Note: the PDK is modified. The flow below ran on ASAP7 with modified .lib files, in which the cells' delays, pin capacitances and power were randomly rescaled. The results are therefore not those of the original ASAP7. The other PDK files (.lef, .gds, wire RC) are unchanged.

$ cat src/rtl/music_playtime_display.sv
// Music playtime MM:SS counter driving a multiplexed 4-digit seven-segment display.
// Counting runs only while a song is selected, started and not paused.
module music_playtime_display #(
    parameter int CLK_HZ   = 50_000_000,
    parameter int SCAN_DIV = 50_000,
    parameter int WRAP     = 0,
    parameter int BLANK_LZ = 1
) (
    input  logic       CLK,
    input  logic       RST,
    input  logic       Start,
    input  logic       Pause,
    input  logic [2:0] en,
    output logic [7:0] Digitron_Out,
    output logic [3:0] DigitronCS_Out,
    output logic       Full
);
    localparam int PW = (CLK_HZ > 1) ? $clog2(CLK_HZ) : 1;
    localparam int SW = (SCAN_DIV > 1) ? $clog2(SCAN_DIV) : 1;
    localparam logic [PW-1:0] PRESC_MAX = PW'(CLK_HZ - 1);
    localparam logic [SW-1:0] SCAN_MAX  = SW'(SCAN_DIV - 1);
    localparam bit BLANK_EN = (BLANK_LZ != 0);

    logic [PW-1:0] presc;
    logic [SW-1:0] scan_cnt;
    logic [1:0]    digit_idx;
    logic [2:0]    en_q;
    logic [3:0]    sec_units;
    logic [3:0]    sec_tens;
    logic [3:0]    min_units;
    logic [3:0]    min_tens;
    logic [3:0]    cur_digit;
    logic          run;
    logic          tick;
    logic          song_change;
    logic          at_limit;
    logic          blank;

    assign run         = Start & ~Pause & (en != 3'd0);
    assign tick        = run & (presc == PRESC_MAX);
    assign song_change = (en != en_q);
    assign at_limit    = (min_tens == 4'd9) && (min_units == 4'd9) &&
                         (sec_tens == 4'd5) && (sec_units == 4'd9);

    // The prescaler holds while stopped so a resumed second only finishes its remainder.
    always_ff @(posedge CLK) begin
        if (!RST) begin
            en_q  <= en;
            presc <= '0;
        end else begin
            en_q <= en;
            if (song_change) begin
                presc <= '0;
            end else if (run) begin
                presc <= tick ? '0 : presc + 1'b1;
            end
        end
    end

    // A song change beats a coincident tick, so the new song always starts at 00:00.
    always_ff @(posedge CLK) begin
        if (!RST || song_change || (en == 3'd0)) begin
            sec_units <= 4'd0;
            sec_tens  <= 4'd0;
            min_units <= 4'd0;
            min_tens  <= 4'd0;
            Full      <= 1'b0;
        end else if (tick) begin
            if (at_limit) begin
                if (WRAP != 0) begin
                    sec_units <= 4'd0;
                    sec_tens  <= 4'd0;
                    min_units <= 4'd0;
                    min_tens  <= 4'd0;
                    Full      <= 1'b0;
                end else begin
                    Full <= 1'b1;
                end
            end else if (sec_units != 4'd9) begin
                sec_units <= sec_units + 4'd1;
            end else begin
                sec_units <= 4'd0;
                if (sec_tens != 4'd5) begin
                    sec_tens <= sec_tens + 4'd1;
                end else begin
                    sec_tens <= 4'd0;
                    if (min_units != 4'd9) begin
                        min_units <= min_units + 4'd1;
                    end else begin
                        min_units <= 4'd0;
                        min_tens  <= min_tens + 4'd1;
                    end
                end
            end
        end
    end

    always_ff @(posedge CLK) begin
        if (!RST) begin
            scan_cnt  <= '0;
            digit_idx <= 2'd0;
        end else if (scan_cnt == SCAN_MAX) begin
            scan_cnt  <= '0;
            digit_idx <= digit_idx + 2'd1;
        end else begin
            scan_cnt <= scan_cnt + 1'b1;
        end
    end

    always_comb begin
        case (digit_idx)
            2'd0:    cur_digit = sec_units;
            2'd1:    cur_digit = sec_tens;
            2'd2:    cur_digit = min_units;
            default: cur_digit = min_tens;
        endcase
    end

    assign blank = BLANK_EN && (digit_idx == 2'd3) && (min_tens == 4'd0);

    function automatic logic [6:0] seg7(input logic [3:0] d);
        case (d)
            4'd0:    return 7'h3F;
            4'd1:    return 7'h06;
            4'd2:    return 7'h5B;
            4'd3:    return 7'h4F;
            4'd4:    return 7'h66;
            4'd5:    return 7'h6D;
            4'd6:    return 7'h7D;
            4'd7:    return 7'h07;
            4'd8:    return 7'h7F;
            4'd9:    return 7'h6F;
            default: return 7'h00;
        endcase
    endfunction

    // The dp segment on the minute-units digit doubles as the MM:SS colon.
    always_ff @(posedge CLK) begin
        if (!RST) begin
            Digitron_Out   <= 8'h00;
            DigitronCS_Out <= 4'b0000;
        end else begin
            DigitronCS_Out <= 4'b0001 << digit_idx;
            Digitron_Out   <= blank ? 8'h00 : {(digit_idx == 2'd2), seg7(cur_digit)};
        end
    end
endmodule

$ cat config.mk
export PLATFORM = asap7
export DESIGN_NAME = music_playtime_display
export DESIGN_NICKNAME = d
export VERILOG_FILES = /design/src/rtl/music_playtime_display.sv
export SDC_FILE = /design/constraint.sdc
export NUM_CORES = 1
export LEC_CHECK = 0
export CAP_MARGIN = 20
export CELL_PAD_IN_SITES_DETAIL_PLACEMENT = 1
export CELL_PAD_IN_SITES_GLOBAL_PLACEMENT = 1
export CORE_MARGIN = 0.5
export CORE_UTILIZATION = 31
export CORNER = WC
export CTS_CLUSTER_SIZE = 20
export DETAILED_ROUTE_END_ITERATION = 12
export DONT_BUFFER_PORTS = 1
export PLACE_DENSITY = 0.66
export REMOVE_ABC_BUFFERS = 1
export SYNTH_ARGS = -nofsm -noshare
export SYNTH_HDL_FRONTEND = slang
export SYNTH_SLANG_ARGS = --single-unit
export WC_NLDM_LIB_FILES = /design/modified/asap7sc7p5t_AO_RVT_SS_nldm_211120.lib /design/modified/asap7sc7p5t_INVBUF_RVT_SS_nldm_220122.lib /design/modified/asap7sc7p5t_OA_RVT_SS_nldm_211120.lib /design/modified/asap7sc7p5t_SIMPLE_RVT_SS_nldm_211120.lib /design/modified/asap7sc7p5t_SEQ_RVT_SS_nldm_220123.lib
$ cat constraint.sdc
# times in ps, capacitances in fF
create_clock -name CLK -period 395 [get_ports CLK]
set_input_delay 39.5 -clock CLK [delete_from_list [all_inputs] [get_ports CLK]]
set_output_delay 39.5 -clock CLK [all_outputs]
set_load 1 [all_outputs]
$ cat asap7_excerpts/config.mk
# Excerpt of asap7/config.mk
# A value set with ?= is a default, which the design's own settings replace.
export DONT_USE_CELLS          = *x1p*_ASAP7* *xp*_ASAP7*
export DONT_USE_CELLS          += SDF* ICG*
export PLACE_DENSITY ?= 0.60
export MIN_ROUTING_LAYER       ?= M2
export MIN_CLK_ROUTING_LAYER   ?= M4
export MAX_ROUTING_LAYER       ?= M7
$ cat asap7_excerpts/tech.lef
# Excerpt of asap7/lef/asap7_tech_1x_201209.lef
LAYER M1
  TYPE ROUTING ;
  DIRECTION VERTICAL ;
  PITCH 0.036 ;
  WIDTH 0.018 ;
END M1
LAYER M2
  TYPE ROUTING ;
  DIRECTION HORIZONTAL ;
  WIDTH 0.018 ;
  PITCH 0.045 0.036 ;
END M2
LAYER M3
  TYPE ROUTING ;
  DIRECTION VERTICAL ;
  PITCH 0.036 ;
  WIDTH 0.018 ;
END M3
LAYER M4
  TYPE ROUTING ;
  DIRECTION HORIZONTAL ;
  PITCH 0.048 ;
  WIDTH 0.024 ;
END M4
LAYER M5
  TYPE ROUTING ;
  DIRECTION VERTICAL ;
  PITCH 0.048 ;
  WIDTH 0.024 ;
END M5
LAYER M6
  TYPE ROUTING ;
  DIRECTION HORIZONTAL ;
  PITCH 0.064 ;
  WIDTH 0.032 ;
END M6
LAYER M7
  TYPE ROUTING ;
  DIRECTION VERTICAL ;
  PITCH 0.064 ;
  WIDTH 0.032 ;
  TYPE ROUTING ;
  DIRECTION VERTICAL ;
END M7
# Excerpt of asap7/lef/asap7sc7p5t_28_R_1x_220121a.lef
SITE asap7sc7p5t
  CLASS CORE ;
  SIZE 0.054 BY 0.270 ;
END asap7sc7p5t
$ cat asap7_excerpts/setRC.tcl
# Excerpt of asap7/setRC.tcl
# kohm/um and fF/um, for estimates until the routed wires are extracted.
set_layer_rc -layer M2 -resistance 4.62311E-02 -capacitance 1.84542E-01
set_layer_rc -layer M3 -resistance 3.63251E-02 -capacitance 1.53955E-01
set_layer_rc -layer M4 -resistance 2.03083E-02 -capacitance 1.89434E-01
set_layer_rc -layer M5 -resistance 1.93005E-02 -capacitance 1.71593E-01
set_layer_rc -layer M6 -resistance 1.18619E-02 -capacitance 1.76146E-01
set_layer_rc -layer M7 -resistance 1.25311E-02 -capacitance 1.47030E-01
set_wire_rc -signal -resistance 3.23151E-02 -capacitance 1.73323E-01
set_wire_rc -clock -resistance 5.13971E-02 -capacitance 1.44549E-01
$ cat asap7_excerpts/modified/cells.lib
/* modified .lib (not the original values) */
/* Excerpt of the modified library that the flow read. Cells: for some kinds of gate, the type with
   the most instances after synthesis (run 1). Some cells of the worst setup path after layout (run
   1) are included. Delay tables are given for some arcs of that path, cut to the rows and columns
   near its slews and loads. The other tables are samples, cut to their first index points. All
   files have the units and conditions of the first. Everything else is left out. */
/* /design/modified/asap7sc7p5t_AO_RVT_SS_nldm_211120.lib (modified) */
library (asap7sc7p5t_AO_RVT_SS_nldm_211120) {
  delay_model : table_lookup;
  capacitive_load_unit (1,ff);
  leakage_power_unit : "1pW";
  time_unit : "1ps";
  voltage_unit : "1V";
  input_threshold_pct_fall : 50;
  input_threshold_pct_rise : 50;
  nom_voltage : 0.63;
  output_threshold_pct_fall : 50;
  output_threshold_pct_rise : 50;
  slew_lower_threshold_pct_fall : 10;
  slew_lower_threshold_pct_rise : 10;
  slew_upper_threshold_pct_fall : 90;
  slew_upper_threshold_pct_rise : 90;
  lu_table_template (delay_template_7x7_x1) {
    variable_1 : input_net_transition;
    variable_2 : total_output_net_capacitance;
  }
  cell (AO21x1_ASAP7_75t_R) {
    area : 0.08748;
    leakage_power () {
      value : 1946.6;
    }
    pin (Y) {
      direction : output;
      function : "(A1 * A2) + (B)";
      max_capacitance : 46.08;
      timing () {
        related_pin : "A1";
        timing_sense : positive_unate;
        timing_type : combinational;
        cell_rise (delay_template_7x7_x1) {
          index_1 ("5, 10");
          index_2 ("0.72, 1.44, 2.88");
          values ( \
            "19.379, 23.5027, 31.1002", \
            "20.3707, 24.4969, 32.0933" \
          );
        }
      }
    }
    pin (A1) {
      direction : input;
      capacitance : 0.545376;
    }
    pin (A2) {
      direction : input;
      capacitance : 0.559947;
    }
    pin (B) {
      direction : input;
      capacitance : 0.560889;
    }
  }
}
/* /design/modified/asap7sc7p5t_INVBUF_RVT_SS_nldm_220122.lib (modified) */
library (asap7sc7p5t_INVBUF_RVT_SS_nldm_211120) {
  lu_table_template (delay_template_7x7_x1) {
    variable_1 : input_net_transition;
    variable_2 : total_output_net_capacitance;
  }
  cell (BUFx2_ASAP7_75t_R) {
    area : 0.0729;
    leakage_power () {
      value : 2338.52;
    }
    pin (Y) {
      direction : output;
      function : "A";
      max_capacitance : 92.16;
    }
    pin (A) {
      direction : input;
      capacitance : 0.592605;
    }
  }
  cell (BUFx3_ASAP7_75t_R) {
    area : 0.08748;
    pin (Y) {
      direction : output;
      function : "A";
      max_capacitance : 92.16;
      timing () {
        related_pin : "A";
        timing_sense : positive_unate;
        timing_type : combinational;
        cell_fall (delay_template_7x7_x1) {
          index_1 ("40, 80");
          index_2 ("1.44, 2.88, 5.76");
          values ( \
            "25.557, 27.8783, 31.7943", \
            "32.8674, 35.4112, 39.4987" \
          );
        }
      }
    }
    pin (A) {
      direction : input;
      capacitance : 0.687617;
    }
  }
  cell (INVx1_ASAP7_75t_R) {
    area : 0.04374;
    leakage_power () {
      value : 806.16;
    }
    pin (Y) {
      direction : output;
      function : "!A";
      max_capacitance : 46.08;
      timing () {
        related_pin : "A";
        timing_sense : negative_unate;
        timing_type : combinational;
        cell_rise (delay_template_7x7_x1) {
          index_1 ("5, 10, 20");
          index_2 ("0.72, 1.44");
          values ( \
            "6.85586, 10.0901", \
            "8.0768, 11.3333", \
            "10.4949, 13.8199" \
          );
        }
      }
    }
    pin (A) {
      direction : input;
      capacitance : 0.497739;
    }
  }
}
/* /design/modified/asap7sc7p5t_OA_RVT_SS_nldm_211120.lib (modified) */
library (asap7sc7p5t_OA_RVT_SS_nldm_211120) {
  lu_table_template (delay_template_7x7_x1) {
    variable_1 : input_net_transition;
    variable_2 : total_output_net_capacitance;
  }
  cell (OAI21x1_ASAP7_75t_R) {
    area : 0.11664;
    leakage_power () {
      value : 2806.54;
    }
    pin (Y) {
      direction : output;
      function : "(!A1 * !A2) + (!B)";
      max_capacitance : 46.08;
      timing () {
        related_pin : "A1";
        timing_sense : negative_unate;
        timing_type : combinational;
        cell_rise (delay_template_7x7_x1) {
          index_1 ("5, 10, 20");
          index_2 ("0.72, 1.44, 2.88");
          values ( \
            "10.2762, 13.456, 19.718", \
            "11.2356, 14.4003, 20.7073", \
            "13.2929, 16.4656, 22.7841" \
          );
        }
      }
    }
    pin (A1) {
      direction : input;
      capacitance : 0.915134;
    }
    pin (A2) {
      direction : input;
      capacitance : 0.778187;
    }
    pin (B) {
      direction : input;
      capacitance : 1.03913;
    }
  }
}
/* /design/modified/asap7sc7p5t_SIMPLE_RVT_SS_nldm_211120.lib (modified) */
library (asap7sc7p5t_SIMPLE_RVT_SS_nldm_211120) {
  lu_table_template (delay_template_7x7_x1) {
    variable_1 : input_net_transition;
    variable_2 : total_output_net_capacitance;
  }
  power_lut_template (power_template_7x7_x1) {
    variable_1 : input_transition_time;
    variable_2 : total_output_net_capacitance;
  }
  cell (AND3x1_ASAP7_75t_R) {
    area : 0.08748;
    leakage_power () {
      value : 2065.69;
    }
    pin (Y) {
      direction : output;
      function : "(A * B * C)";
      max_capacitance : 46.08;
      internal_power () {
        related_pin : "C";
        rise_power (power_template_7x7_x1) {
          index_1 ("5, 10");
          index_2 ("0.72, 1.44, 2.88");
          values ( \
            "0.0953098, 0.0988515, 0.102493", \
            "0.0930352, 0.0964983, 0.100136" \
          );
        }
      }
    }
    pin (A) {
      direction : input;
      capacitance : 0.570615;
    }
    pin (B) {
      direction : input;
      capacitance : 0.531578;
    }
    pin (C) {
      direction : input;
      capacitance : 0.530757;
    }
  }
  cell (AND4x1_ASAP7_75t_R) {
    area : 0.10206;
    pin (Y) {
      direction : output;
      function : "(A * B * C * D)";
      max_capacitance : 46.08;
      timing () {
        related_pin : "B";
        timing_sense : positive_unate;
        timing_type : combinational;
        cell_fall (delay_template_7x7_x1) {
          index_1 ("10, 20, 40");
          index_2 ("0.72, 1.44");
          values ( \
            "21.3119, 24.9689", \
            "24.6332, 28.3112", \
            "30.3363, 34.0956" \
          );
        }
      }
    }
    pin (A) {
      direction : input;
      capacitance : 0.575183;
    }
    pin (B) {
      direction : input;
      capacitance : 0.531379;
    }
    pin (C) {
      direction : input;
      capacitance : 0.527601;
    }
    pin (D) {
      direction : input;
      capacitance : 0.54754;
    }
  }
  cell (NAND2x1_ASAP7_75t_R) {
    area : 0.08748;
    leakage_power () {
      value : 2264.18;
    }
    pin (Y) {
      direction : output;
      function : "(!A) + (!B)";
      max_capacitance : 46.08;
      timing () {
        related_pin : "A";
        timing_sense : negative_unate;
        timing_type : combinational;
        cell_rise (delay_template_7x7_x1) {
          index_1 ("5, 10");
          index_2 ("0.72, 1.44");
          values ( \
            "8.90676, 11.731", \
            "9.8851, 12.7336" \
          );
        }
      }
      internal_power () {
        related_pin : "B";
        rise_power (power_template_7x7_x1) {
          index_1 ("5, 10, 20");
          index_2 ("0.72, 1.44");
          values ( \
            "0.190446, 0.196403", \
            "0.182624, 0.190083", \
            "0.176551, 0.180574" \
          );
        }
      }
    }
    pin (A) {
      direction : input;
      capacitance : 0.776915;
    }
    pin (B) {
      direction : input;
      capacitance : 0.776533;
    }
  }
  cell (NOR2x1_ASAP7_75t_R) {
    area : 0.08748;
    leakage_power () {
      value : 1704.19;
    }
    pin (Y) {
      direction : output;
      function : "(!A * !B)";
      max_capacitance : 46.08;
      timing () {
        related_pin : "A";
        timing_sense : negative_unate;
        timing_type : combinational;
        cell_rise (delay_template_7x7_x1) {
          index_1 ("5, 10");
          index_2 ("0.72, 1.44, 2.88");
          values ( \
            "11.853, 15.8056, 23.6245", \
            "13.2403, 17.2222, 25.0732" \
          );
        }
      }
    }
    pin (A) {
      direction : input;
      capacitance : 1.12825;
    }
    pin (B) {
      direction : input;
      capacitance : 1.14678;
    }
  }
  cell (OR2x6_ASAP7_75t_R) {
    area : 0.17496;
    pin (Y) {
      direction : output;
      function : "(A) + (B)";
      max_capacitance : 184.32;
      timing () {
        related_pin : "B";
        timing_sense : positive_unate;
        timing_type : combinational;
        cell_fall (delay_template_7x7_x1) {
          index_1 ("10, 20, 40");
          index_2 ("2.88, 5.76");
          values ( \
            "36.8677, 40.8294", \
            "39.2052, 43.1634", \
            "43.6932, 47.6422" \
          );
        }
      }
    }
    pin (A) {
      direction : input;
      capacitance : 1.03481;
    }
    pin (B) {
      direction : input;
      capacitance : 1.01921;
    }
  }
  cell (OR3x1_ASAP7_75t_R) {
    area : 0.08748;
    leakage_power () {
      value : 2139.1;
    }
    pin (Y) {
      direction : output;
      function : "(A) + (B) + (C)";
      max_capacitance : 46.08;
      timing () {
        related_pin : "B";
        timing_sense : positive_unate;
        timing_type : combinational;
        cell_fall (delay_template_7x7_x1) {
          index_1 ("10, 20");
          index_2 ("0.72, 1.44");
          values ( \
            "39.601, 44.6191", \
            "41.5137, 46.5369" \
          );
        }
      }
    }
    pin (A) {
      direction : input;
      capacitance : 0.598605;
    }
    pin (B) {
      direction : input;
      capacitance : 0.556884;
    }
    pin (C) {
      direction : input;
      capacitance : 0.557452;
    }
  }
  cell (OR5x2_ASAP7_75t_R) {
    area : 0.13122;
    pin (Y) {
      direction : output;
      function : "(A) + (B) + (C) + (D) + (E)";
      max_capacitance : 92.16;
      timing () {
        related_pin : "C";
        timing_sense : positive_unate;
        timing_type : combinational;
        cell_fall (delay_template_7x7_x1) {
          index_1 ("10, 20");
          index_2 ("5.76, 11.52");
          values ( \
            "95.5172, 113.611", \
            "97.2936, 115.344" \
          );
        }
      }
      timing () {
        related_pin : "E";
        timing_sense : positive_unate;
        timing_type : combinational;
        cell_fall (delay_template_7x7_x1) {
          index_1 ("20, 40");
          index_2 ("1.44, 2.88");
          values ( \
            "81.7087, 89.1196", \
            "84.5401, 91.9601" \
          );
        }
      }
    }
    pin (A) {
      direction : input;
      capacitance : 0.525792;
    }
    pin (B) {
      direction : input;
      capacitance : 0.47096;
    }
    pin (C) {
      direction : input;
      capacitance : 0.469159;
    }
    pin (D) {
      direction : input;
      capacitance : 0.471714;
    }
    pin (E) {
      direction : input;
      capacitance : 0.512868;
    }
  }
  cell (XOR2x2_ASAP7_75t_R) {
    area : 0.16038;
    leakage_power () {
      value : 3456.11;
    }
    pin (Y) {
      direction : output;
      function : "(A * !B) + (!A * B)";
      max_capacitance : 92.16;
      timing () {
        related_pin : "A";
        timing_sense : positive_unate;
        timing_type : combinational;
        when : "!B";
        cell_rise (delay_template_7x7_x1) {
          index_1 ("5, 10, 20");
          index_2 ("1.44, 2.88");
          values ( \
            "18.79, 22.2631", \
            "19.6186, 23.0842", \
            "21.0458, 24.5113" \
          );
        }
      }
    }
    pin (A) {
      direction : input;
      capacitance : 0.813365;
    }
    pin (B) {
      direction : input;
      capacitance : 0.86511;
    }
  }
}
/* /design/modified/asap7sc7p5t_SEQ_RVT_SS_nldm_220123.lib (modified) */
library (asap7sc7p5t_SEQ_RVT_SS_nldm_220123) {
  lu_table_template (delay_template_7x7) {
    variable_1 : input_net_transition;
    variable_2 : total_output_net_capacitance;
  }
  power_lut_template (passive_power_template_7x1) {
    variable_1 : input_transition_time;
  }
  cell (DFFHQNx1_ASAP7_75t_R) {
    area : 0.2916;
    leakage_power () {
      value : 4407.54;
    }
    pin (QN) {
      direction : output;
      function : "IQN";
      max_capacitance : 46.08;
      timing () {
        related_pin : "CLK";
        timing_sense : non_unate;
        timing_type : rising_edge;
        cell_fall (delay_template_7x7) {
          index_1 ("10, 20, 40");
          index_2 ("0.72, 1.44, 2.88");
          values ( \
            "38.9159, 43.4831, 50.6831", \
            "40.9062, 45.4734, 52.6682", \
            "44.6636, 49.2286, 56.425" \
          );
        }
      }
    }
    pin (CLK) {
      direction : input;
      capacitance : 0.406441;
      internal_power () {
        when : "(!D * !QN)";
        fall_power (passive_power_template_7x1) {
          index_1 ("5, 10, 20");
          values ( \
            "0.591206, 0.588451, 0.583084" \
          );
        }
      }
    }
    pin (D) {
      direction : input;
      capacitance : 0.477501;
    }
    ff (IQN,IQNN) {
      clocked_on : "CLK";
      next_state : "!D";
    }
  }
}
The following results are with the modified .lib, not the original.
# The excerpt's cells in the synthesized netlist (run 1)

Cells by type:

| library cell                  | count | area of all instances (um^2) |
|---|---|---|
| DFFHQNx1                      | 76    | 22.162 |
| AND3x1                        | 43    | 3.762 |
| INVx1                         | 38    | 1.662 |
| NAND2x1                       | 31    | 2.712 |
| OR3x1                         | 27    | 2.362 |
| NOR2x1                        | 19    | 1.662 |
| XOR2x2                        | 16    | 2.566 |
| AND4x1                        | 15    | 1.531 |
| BUFx2                         | 14    | 1.021 |
| OAI21x1                       | 13    | 1.516 |
| AO21x1                        | 7     | 0.612 |
| OR5x2                         | 2     | 0.262 |
| OR2x6                         | 1     | 0.175 |
| BUFx3                         | 1     | 0.087 |
| types not in the excerpt (17) | 110   | 12.072 |
| total                         | 413   | 54.165 |

# Slew, load and delay along the final worst setup path (run 1)

With extracted wires. A load is pins plus wire; the timer also models wire resistance, so a delay can differ from the table's value at that load.

Path type: register -> register
Clock arrival at the launching flip-flop: 61.4 ps

Arc by arc:

| library cell | timing arc | edge in and out | wire delay to the input (ps) | input transition (ps) | output load (fF) | arc delay (ps) | output arrival (ps) |
|---|---|---|---|---|---|---|---|
| DFFHQNx1     | CLK->QN    | rise->fall      | 0.0                          | 21.6                  | 2.25             | 49.7           | 111.1 |
| OR5x2        | E->Y       | fall->fall      | 0.2                          | 27.3                  | 2.28             | 87.0           | 198.4 |
| OR2x6        | B->Y       | fall->fall      | 0.1                          | 33.9                  | 1.28             | 40.1           | 238.6 |
| OR5x2        | C->Y       | fall->fall      | 0.1                          | 13.8                  | 7.95             | 102.4          | 341.1 |
| BUFx3        | A->Y       | fall->fall      | 1.6                          | 64.6                  | 5.09             | 35.4           | 378.0 |
| OR3x1        | B->Y       | fall->fall      | 0.7                          | 18.7                  | 0.60             | 40.4           | 419.1 |
| AND4x1       | B->Y       | fall->fall      | 0.0                          | 15.7                  | 0.63             | 22.7           | 441.9 |

Arrival time: 441.9 ps
Required time: 457.2 ps
Setup slack: 15.3 ps

The following results are with the modified .lib, not the original.
==> out/summary.md, run 1 <==
The flow ran to the end, and the final reports show no timing, DRC or antenna violations. The logs give 2630 MHz for the highest clock rate and 2 for the number of buffers on the longest clock path. Clock-pin slew was measured on the worst setup and hold paths at 24 ps.

TritonCTS built the clock tree. The design draws 0.000415 W. The number of clock buffers added by TritonCTS is 9. For this design, the slowest cell found on the critical path is OR5x2_ASAP7_75t_R.

The tools report the starting density of the core as 31.7%. Summing all non-filler instances in the final layout gives an area of 60.2 um2. Of the synthesized area, sequential elements account for 40.9%.

For hold timing, the worst endpoint is Digitron_Out[0]. By area the synthesized netlist is led by DFFHQNx1_ASAP7_75t_R, AND3x1_ASAP7_75t_R, NAND2x1_ASAP7_75t_R, XOR2x2_ASAP7_75t_R, OR3x1_ASAP7_75t_R. The number of rows in the core area is 48, and the number of sinks on the clock net is 76.

The critical path arrival was 442 ps. For this run, the total global-route usage over all layers was measured as 6.34%. The tools report the post-synthesis cell type count as 31. Count of vias placed by the detailed router: 3,618.

In this run the static leakage power is 1070 nW. The core area was 171 um2; the overall overflow remaining after global route was 0. Once detailed placement completed, the half-perimeter wirelength came to 718 um. M3 capacity usage during global routing: 13.3%. The first routing iteration left 78 violations.

The peak supply drop was 1.84 mV. The final critical delay including setup and external delays is 380 ps, and the hold violation count in the final report is 0. The setup skew after layout came out at 6.01 ps. The setup fix buffers added after clock tree synthesis is 0, and the largest stage delay on the critical path is 102 ps. For this run, global-route usage on M4 was measured as 2.11%. Setup repair after global routing left no endpoint under its margin. The worst register-to-register path begins at presc[6].

The tools report the antenna violation net count after detailed routing as 0. The minimum setup slack among reg-to-reg paths came out at 15 ps. Via count normalized by instance count: 6.64. In the final design database the tool counted 451 nets. The cell sitting at the root of the clock tree is a BUFx4_ASAP7_75t_R. STA puts the critical path data required time at 457 ps.

The buffer and inverter count on the worst path works out to 1. The floorplan step defined a die boundary enclosing 202 um2. After detailed routing, the number of remaining DRC violations is 0. The final clock period utilization by the worst path came out at 96.1%. Measured along the x axis, the die boundary spans 14.2 um. The synthesized flop and latch total works out to 76.

The first global-routing pass estimated 1610 um of wire. For the final routed database, the setup TNS stands at 0 ps. The most congested layer reported by global routing is M2. Cell depth of the worst flop-to-flop path: 6. Summed over all instances, the cell type with the most area after synthesis is DFFHQNx1_ASAP7_75t_R. In this run the cell area measured after placement is 57.6 um2.

The kind of end point of the critical path was a flip-flop. The I/O pin count was 20; the number of diodes was 0. The library cells used most frequently in the layout, excluding fill and tap cells, are DFFHQNx1_ASAP7_75t_R, AND3x1_ASAP7_75t_R, INVx1_ASAP7_75t_R.

In this design, the largest share of critical-path delay is due to simple AND/OR/NAND/NOR gates. The logs give 413 for the cell count after synthesis and 0 for the number of pins with negative max-slew slack in the final report. The most numerous cell type found on the critical path is OR5x2_ASAP7_75t_R. The run gives 24 as the pin count of the biggest net entering global routing. After synthesis the cells add up to 54.2 um2. For the pin with the worst max-slew slack, the measured transition is 139 ps. Global routing consumed, on the M2 layer, 13.5% of the routing resources.

Of the cells placed in the final design, the portion with a size suffix greater than 1 is 31.0%. The deepest level of the CTS H-tree came out at 3. The vertical die dimension was 14.2 um; the number of synthesis warnings was 1. The worst setup path is launched from a flip-flop. Timing analysis after detailed placement gives a worst setup slack of 13.3 ps.

Core utilization of the finished layout: 35.2%. The placer congestion estimate was 0.535. The worst hold path was traced through 2 stages. The via count of the first global-routing pass came out at 3,530. Traced cell by cell, the critical path runs through OR5x2 -> OR2x6 -> OR5x2 -> BUFx3 -> OR3x1 -> AND4x1. For the worst-skew pair, the clock arrives at the later sink with an insertion delay of 65 ps. The tools report the total wire length after detailed routing as 984 um. Post-CTS repair changed the size of 0 cells.

The type of the most critical hold path is input pin to flip-flop. Of the post-synthesis cell area, the dominant cell type holds 40.9%. The worst path meets setup with 15.3 ps of slack. In this run the tightest slew margin relative to its limit is 56.6%. The per-cell routed wire length is 1.81 um.

Setup violations remaining at the end of the flow were counted as 0. Port buffering added 0 buffers. Averaged over all synthesized cells, the footprint is 0.131 um2.

The power per cell area was 6900 mW/mm2; the number of max-cap violations was 0. Of all nets on the critical path, the largest fanout is 11. The growth of design area from synthesis to finish came out at 11.1%. The number of hold buffers added after CTS was 10.

The first detailed-routing pass took 4 iterations. The endpoint of the worst-slack reg-to-reg timing path is sec_tens[2]. The worst setup path is of the flip-flop to flip-flop kind.

In this run the most critical hold path is launched from RST. The most common cell after layout, fill and taps aside was DFFHQNx1_ASAP7_75t_R.
cells by family (layout without fill, tap and decap cells):
logic type,after synthesis,in the layout,synth area share [%]
simple gates,207,207,35.7
flops,76,76,40.9
compound gates,52,52,10.8
xor+xnor,24,24,7.11
buf+inv,54,90,5.38
state kept, by name, summed over array words and instances (netlist names):
register and count:
Digitron_Out 8, presc 26, min_units 4, scan_cnt 16, min_tens 4, DigitronCS_Out 4, en_q 3, Full 1
sec_units 4, digit_idx 2, sec_tens 4
Yosys cell counts:
library cell	instances
AND5x1_ASAP7_75t_R	4
OR4x1_ASAP7_75t_R	20
INVx1_ASAP7_75t_R	38
OR5x1_ASAP7_75t_R	9
AO32x1_ASAP7_75t_R	1
OR2x4_ASAP7_75t_R	2
DFFHQNx1_ASAP7_75t_R	76
OA21x2_ASAP7_75t_R	13
OR2x2_ASAP7_75t_R	8
OR2x6_ASAP7_75t_R	1
OR4x2_ASAP7_75t_R	2
AOI21x1_ASAP7_75t_R	2
AND3x1_ASAP7_75t_R	43
NOR3x1_ASAP7_75t_R	1
XNOR2x2_ASAP7_75t_R	8
BUFx2_ASAP7_75t_R	14
OA31x2_ASAP7_75t_R	1
BUFx6f_ASAP7_75t_R	1
OR3x1_ASAP7_75t_R	27
AND4x1_ASAP7_75t_R	15
AO21x2_ASAP7_75t_R	1
AOI211x1_ASAP7_75t_R	2
XOR2x2_ASAP7_75t_R	16
AND2x2_ASAP7_75t_R	23
NAND2x1_ASAP7_75t_R	31
OA211x2_ASAP7_75t_R	12
NOR2x1_ASAP7_75t_R	19
BUFx3_ASAP7_75t_R	1
OR5x2_ASAP7_75t_R	2
OAI21x1_ASAP7_75t_R	13
AO21x1_ASAP7_75t_R	7
power breakdown:
part	internal (W)	total (W)	leakage, nW	switching, W
Sequential	0.000237	0.000238	276	0.00000127
Clock	0.000104	0.000164	38.6	0.0000602
Combinational	0.00000709	0.0000127	755	0.00000487
worst register-to-register path: cells and delay by family (launching register included):
family                 cells  stage delay (ps)
and+or+nand+nor            5              294
DFF                        1               50
buffers and inverters      1               37
final cells by class:
class	count	area [um2]
Sequential cell	76	22.2
Clock inverter	3	0.160
Clock buffer	13	1.65
Inverter	38	1.66
Timing Repair Buffer	36	2.64
Fill cell	982	111
Multi-Input combinational cell	283	29.1
Tap cell	96	2.80
how the worst max path moves through the flow:
stage / cells after the start / to / slack [ps] / startpoint
global route: 6 / sec_tens[2] / 5 / presc[6]
detailed placement: 7 / sec_tens[2] / 13 / en[1]
global placement: 7 / sec_tens[2] / 17 / en[1]
CTS: 6 / sec_tens[2] / 13 / presc[6]
floorplan: 6 / sec_tens[1] / -22 / en[1]
finish: 6 / sec_tens[2] / 15 / presc[6]
stage by stage:
step | cells | hold slack [ps]
after CTS | 545 | 3.71
after global placement | 519 | 30.8
after global routing | 545 | 2.88
after detailed placement | 519 | 30.8
after floorplan | 397 | 30.7
final | 545 | 6.22
layer usage:
metal	vias up	wire, um
M5	0	19
M6	0	0
M3	93	502
M4	20	55
M1	1509	-
M7	-	0
M2	1996	406
No activity file was read; power rests on OpenSTA's default activity.
==> run 2, diff against run 1 <==
Settings changed: CORE_UTILIZATION 31 to 46, PLACE_DENSITY 0.66 to unset, PLACE_DENSITY_LB_ADDON set to 0.1.
The following results are with the modified .lib, not the original.
==> run 2 against run 1 <==
Clock skew down 1.3 ps. Count of clock-buffer cells in the layout decreased by 2. First-iteration DRC count fell by 7.7%. Final cell count fell by 3.5%. Setup slack worse by 6.9 ps. Utilization rose by 16 points. Combinational power is essentially flat. Critical path type unchanged. Largest cell class unchanged. Largest power group unchanged. Highest routed layer unchanged.
==> out/summary.md, run 2 (synthesis results as in run 1) <==
The clock tree synthesis step divided the H-tree into 3 levels. The run finished with clean final reports. TritonCTS built the clock tree. The first global-routing pass estimated 1580 um of wire. For the overall overflow remaining after global route, the log shows 0. Counting I/O delays and the setup requirement, the final critical path takes 387 ps. After layout, the design draws a total of 0.000412 W. For the pin with the worst max-slew slack, the measured transition is 138 ps. Kind of end point of the critical path: a flip-flop. Max-cap violations in this run came to 0. Summed over all cells, the static leakage comes to 1070 nW. The wire length on M2 came out at 400 um. In this run the worst setup path terminates at sec_tens[2]. The switching power of the nets was 0.0000705 W.

The worst register-to-register path has a setup slack of 8 ps. For the core area, the log shows 117 um2. The signal on the critical path passes through OR5x2 -> OR2x6 -> OR5x2 -> BUFx6f -> OR2x4 -> AND4x1.

The largest stage delay on the critical path was 100 ps. For the summed negative setup slack over all endpoints, the log shows 0 ps. The number of gates resized after cts was 0; the share of total power consumed by net switching was 17.1%. The startpoint identified for the worst hold timing path is RST. For the worst setup path, the data required time is 454 ps.

The final clock period utilization by the worst path works out to 97.9%. In this run the critical register-to-register path is captured at sec_tens[2]. Cell family contributing the most delay on the critical path: simple AND/OR/NAND/NOR gates. Number of optimization iterations in the first detailed-route pass: 3. The run gives 39.1% as the clock network power share. The logs give 51.2% for the core utilization of the finished layout and 8.82% for the total routing usage reported by global routing. The tools report the final-layout worst hold slack as 5.19 ps.

Summed over all nets, wire length on M3 after detailed routing comes to 506 um. VDD sags by at most 3.34 mV. The run gives 790 as the number of filler instances in the final layout. At the end of the flow, the number of nets in the layout was 448. The hold buffer count at CTS is 10.

The detailed router placed 3,581 vias in this run. The via count normalized by instance count works out to 6.81. Cell repeated most along the worst path: OR5x2_ASAP7_75t_R. The tools report the sum of net half-perimeters after detailed placement as 710 um.

Beginning of the critical path: presc[6]. The number of setup buffers added after CTS is 0. The clock slew at the register clock pins of the worst setup and hold paths is 26 ps, and the vertical die dimension is 11.9 um.

Summed over all nets, wire length on M4 after detailed routing comes to 37 um. Fraction of layout cells with a size suffix above 1: 30.9%. Compared with the post-synthesis result, the final layout area differs by 10.4%. presc holds more flip-flops than any other register. The number of pins with negative max-slew slack in the final report came out at 0. The logs give 962 um for the total wire length after detailed routing and 9 for the CTS buffer count. No sink is reached through more buffers than the 2 on the longest clock path. The worst setup path is of the flip-flop to flip-flop kind. Worst reg2reg path startpoint: presc[6]. Sequential cells burn 57.8% of the power.

The tree is rooted in a BUFx4_ASAP7_75t_R. The pin count of the biggest net entering global routing is 24, and the number of diodes is 0. The first routing iteration left 72 violations. For the worst flop-to-flop path, the logic depth is 6. The congestion estimate from routability-driven global placement came to 0.551. Headroom to the max-slew limit came out at 56.8%.

The critical path crosses 6 cells after its start point. The detailed-route DRC error count was 0; the critical path arrival was 446 ps. Port buffering added 0 buffers. The per-cell routed wire length was 1.83 um.

The min-delay analysis places its worst path in the category input pin to flip-flop. The floorplan step defined a die boundary enclosing 140 um2. For the hold violation count in the final report, the log shows 0.

Once detail routing completed, the nets flagged for antenna violations numbered 0. The I/O pin count was 20. For this design the ratio of total power to cell area is 6890 mW/mm2. The highest net fanout along the worst path works out to 9. The initialized floorplan defines 40 standard-cell rows. The most common cell after layout, fill and taps aside is DFFHQNx1_ASAP7_75t_R. The highest layer touched by signal routing is M5.

Clock skew on the completed layout was measured at 4.75 ps. The die is 11.9 um wide. In this run, the combinational gates consume 3.1% of the power. The starting density of the core was 46.4%. Buffer and inverter count on the worst path: 1. Setup repair after global routing left no endpoint under its margin.

Clock latency on the worst-skew pair, taken at its later pin, is 63 ps. Internal power comes to 0.000340 W. CTS saw 76 sinks.

The run gives 3,518 as the via count of the first global-routing pass. Flip-flop count of the largest register, all copies and words added: 26. The tools report the category of the worst setup path launch point as a flip-flop. Setup violations remaining at the end of the flow were counted as 0.

In the layout the commonest cells are DFFHQNx1_ASAP7_75t_R, AND3x1_ASAP7_75t_R, INVx1_ASAP7_75t_R. In the final layout, the registers with the most flip-flops are presc (26), scan_cnt (16), Digitron_Out (8). For this design, the slowest cell found on the critical path is OR5x2_ASAP7_75t_R. Derived from the worst setup path, the maximum achievable clock frequency is 2590 MHz.
==> run 2: cell type report <==
| type | count | area [um2] | area share [%] |
|---|---|---|---|
| inverter | 38 | 1.66 | 2.78 |
| sequential | 76 | 22.2 | 37.1 |
| timing repair buffer | 33 | 2.48 | 4.15 |
| multi-input combinational | 283 | 29.1 | 48.7 |
| clock buffer | 11 | 1.44 | 2.41 |
| tap | 80 | 2.33 | 3.90 |
| clock inverter | 5 | 0.612 | 1.02 |
==> run 2: worst min path at each step <==
stage | to | slack, ps | depth (start not counted)
floorplan | en_q[0] | 31 | 0
global placement | en_q[2] | 31 | 0
detailed placement | en_q[1] | 31 | 0
CTS | Digitron_Out[0] | 4 | 2
global route | Digitron_Out[0] | 2 | 2
finish | Digitron_Out[0] | 5 | 2
==> run 2: power groups by stage <==
stage | sequential (W) | combinational [W] | clock, W
6_report | 0.000238 | 0.0000127 | 0.000161
5_1_grt | 0.000238 | 0.0000132 | 0.000169
4_1_cts | 0.000238 | 0.0000128 | 0.000163
3_5_place_dp | 0.000246 | 0.0000103 | 0
3_3_place_gp | 0.000246 | 0.0000102 | 0
2_1_floorplan | 0.000246 | 0.00000893 | 0
==> run 2: per-layer routing <==
| layer | track usage, % | up-vias |
|---|---|---|
| M1 | - | 1503 |
| M2 | 19.2 | 1984 |
| M3 | 19.0 | 73 |
| M4 | 1.80 | 21 |
| M5 | 2.73 | 0 |
| M6 | 0 | 0 |
| M7 | 0 | - |
==> run 2: worst reg2reg max path, stage by stage (launching register included) <==
cell and delay, ps:
DFFHQNx1_ASAP7_75t_R 54, OR5x2_ASAP7_75t_R 88, OR2x6_ASAP7_75t_R 41, OR5x2_ASAP7_75t_R 101
BUFx6f_ASAP7_75t_R 33, OR2x4_ASAP7_75t_R 44, AND4x1_ASAP7_75t_R 23
==> run 2: through the flow <==
step                worst slack [ps]  cells  cell area, um2
floorplan                      -21.9    397            52.9
detailed placement              12.1    500            57.0
finish                          8.38    526            59.8
global route                    3.77    526            59.8
global placement                15.8    500            57.0
CTS                             10.2    526            59.8
==> run 3, diff against run 2 <==
Settings changed: CORE_UTILIZATION 46 to 47, CTS_BUF_LIST set to BUFx4_ASAP7_75t_R BUFx8_ASAP7_75t_R.
The following results are with the modified .lib, not the original.
==> run 3 against run 2 <==
Sequential cell count did not move. Final cell count is the same. Sequential power barely moved. Count of clock-buffer cells in the layout shrank 1. Utilization grew 1.5 points. Clock skew is 0.62 ps higher. Via count rose by 2.0%. Power is 5.8% lower. Combinational power barely moved. Die area shrank 1.9%.
==> out/summary.md, run 3 (synthesis results as in run 1) <==
After routing the design area is 59.4 um2. The register bank with the most flops was presc. The global-route wire length before repair came out at 1650 um. The top cell types in the final layout, fill and taps aside, are DFFHQNx1_ASAP7_75t_R, AND3x1_ASAP7_75t_R, INVx1_ASAP7_75t_R. Dividing the detail-routed wire length by the instance count gives 1.86 um.

Detailed-route DRC error count: 0. Once the floorplan was initialized, standard cells occupied 48.1% of the core. The hold violation count in the final report is 0, and the via count of the first global-routing pass is 3,614.

For this design the ratio of total power to cell area is 6530 mW/mm2. The die covers 138 um2. The flow ran to the end, and the final reports show no timing, DRC or antenna violations.

The total routing usage reported by global routing is 9.26%, and the number of sinks on the clock net is 76. In this run the number of H-tree levels came out at 3. Using the TritonRoute via totals, the vias-per-cell ratio works out to 6.95. Detailed placement finished with a half-perimeter wire length of 713 um. No sink is reached through more buffers than the 2 on the longest clock path.

The logs give 54 um for the M4 wirelength from detailed routing and 1060 nW for the leakage power. Setup repair after global routing left no endpoint under its margin. The number of rows in the core area was 39; the post-layout total power was 0.000388 W. TritonCTS built the clock tree. At the worst endpoint, the required time is 453 ps. In this run the remaining antenna-violating nets after routing total 0.

The most common cell after layout, fill and taps aside is DFFHQNx1_ASAP7_75t_R. For this run, the post-layout net count is 450. The logs give 512 um for the sum of M3 wire segment lengths after detailed routing and 0 for the count of endpoints failing setup in the final report. The largest registers in the layout are presc (26), scan_cnt (16), Digitron_Out (8). The relative slew slack is 56.4%, and the growth of design area from synthesis to finish is 9.66%. Fraction of layout cells with a size suffix above 1: 31.0%. Clock latency on the worst-skew pair, taken at its later pin, is 64 ps. The count of input and output buffers came out at 0. The worst setup path is captured at a flip-flop. The region available for standard cell placement spans 113 um2.

For this block, the initial DRC count from the detailed router was 106. The logs give 0 for the number of max-cap violations and 24 for the pin count of the biggest net entering global routing. Clock-pin slew was measured on the worst setup and hold paths at 27 ps. Summing over every cut layer, the via total after detailed routing is 3,654. The number of optimization iterations in the first detailed-route pass was 3; the x dimension of the die was 11.7 um. The tools report the number of diodes as 0.

For this run the aggregate overflow at the end of global routing stands at 0. The slew at the pin with the worst max-slew slack was 140 ps. The flip-flop count of the largest register, all copies and words added is 26. The highest net fanout along the worst path came out at 9. Subtracting the final worst setup slack from the clock period gives 389 ps. The worst hold path belongs to the class input pin to flip-flop.

The total wire length after detailed routing is 976 um. Of the available clock period, the critical path in the final layout requires 98.5%. Setup skew after layout: 5.37 ps. IR analysis of the VDD net gives a maximum drop of 3.99 mV. CTS buffer count: 9. 20 I/O pins were placed.

For this run, the top clock speed supported by timing is 2570 MHz. Clock root buffer: BUFx4_ASAP7_75t_R. By startpoint and endpoint, the worst setup path is classified as flip-flop to flip-flop.

The logs give 0 for the number of pins with negative max-slew slack in the final report and 448 ps for the critical path arrival. In this run the cell area measured after placement is 57.1 um2. The detailed router put a total of 395 um of wire on M2. The tools report the setup fix buffers added after clock tree synthesis as 0.

At the end of routability-driven placement, the weighted congestion stood at 0.573. Vertical die dimension: 11.7 um. The tools report the category of the worst setup path launch point as a flip-flop. The run gives 778 as the number of filler instances in the final layout.
-- run 3: metal layers --
layer,up-vias,part of all wire (%),global-route usage [%]
M5,0,1.3,2.40
M7,-,0,0
M3,127,52,19.2
M2,2004,40,20.7
M6,0,0,0
M4,16,5.5,2.71
M1,1507,-,-
-- run 3: path summary, 6_finish.rpt --
| path | startpoint | to | slack [ps] | depth (start not counted) |
|---|---|---|---|---|
| worst max-delay path | presc[6] | sec_tens[2] | 6 | 6 |
| worst min-delay path | RST | Digitron_Out[0] | 5 | 2 |
| worst max register to register | presc[6] | sec_tens[2] | 6 | 6 |
| worst min register to register | min_units[2] | min_units[2] | 61 | 1 |
-- run 3: worst max-delay path: stages (launching register included) --
cell and delay (ps):
DFFHQNx1_ASAP7_75t_R 54, OR5x2_ASAP7_75t_R 90, OR2x6_ASAP7_75t_R 41, OR5x2_ASAP7_75t_R 99
BUFx6f_ASAP7_75t_R 30, OR2x4_ASAP7_75t_R 43, AND4x1_ASAP7_75t_R 23
-- run 3: area by class of cell --
cell class | count | area, um2 | share of cell area (%)
Clock buffer | 10 | 1.09 | 1.84
Clock inverter | 6 | 0.496 | 0.835
Inverter | 38 | 1.66 | 2.80
Multi-Input combinational cell | 283 | 29.1 | 49.0
Sequential cell | 76 | 22.2 | 37.3
Tap cell | 78 | 2.27 | 3.83
Timing Repair Buffer | 35 | 2.62 | 4.42
-- run 3: through the flow --
stage / instances / hold slack (ps) / setup TNS [ps] / util [%] / setup WS [ps]
detailed placement: 500 / 30.8 / 0 / 50.7 / 12.9
global placement: 500 / 30.8 / 0 / 50.7 / 15.9
global route: 526 / 2.01 / 0 / 52.8 / 0.891
floorplan: 397 / 30.7 / -63.8 / - / -21.9
finish: 526 / 4.63 / 0 / 52.8 / 5.82
CTS: 526 / 4.50 / 0 / 52.8 / 8.82
-- run 3: what timing repair did --
| action | CTS | global route |
|---|---|---|
| endpoints found under the setup margin | 0 | 0 |
| resized for setup | 0 | 0 |
| endpoints found under the hold margin | 17 | 0 |
| hold buffers | 10 | 0 |
-- run 3: report_power, final --
group	internal, W	total, W	leakage (nW)	switching (W)
combinational	0.00000709	0.0000127	756	0.00000484
sequential	0.000236	0.000238	276	0.00000130
clock	0.0000751	0.000137	31.4	0.0000621
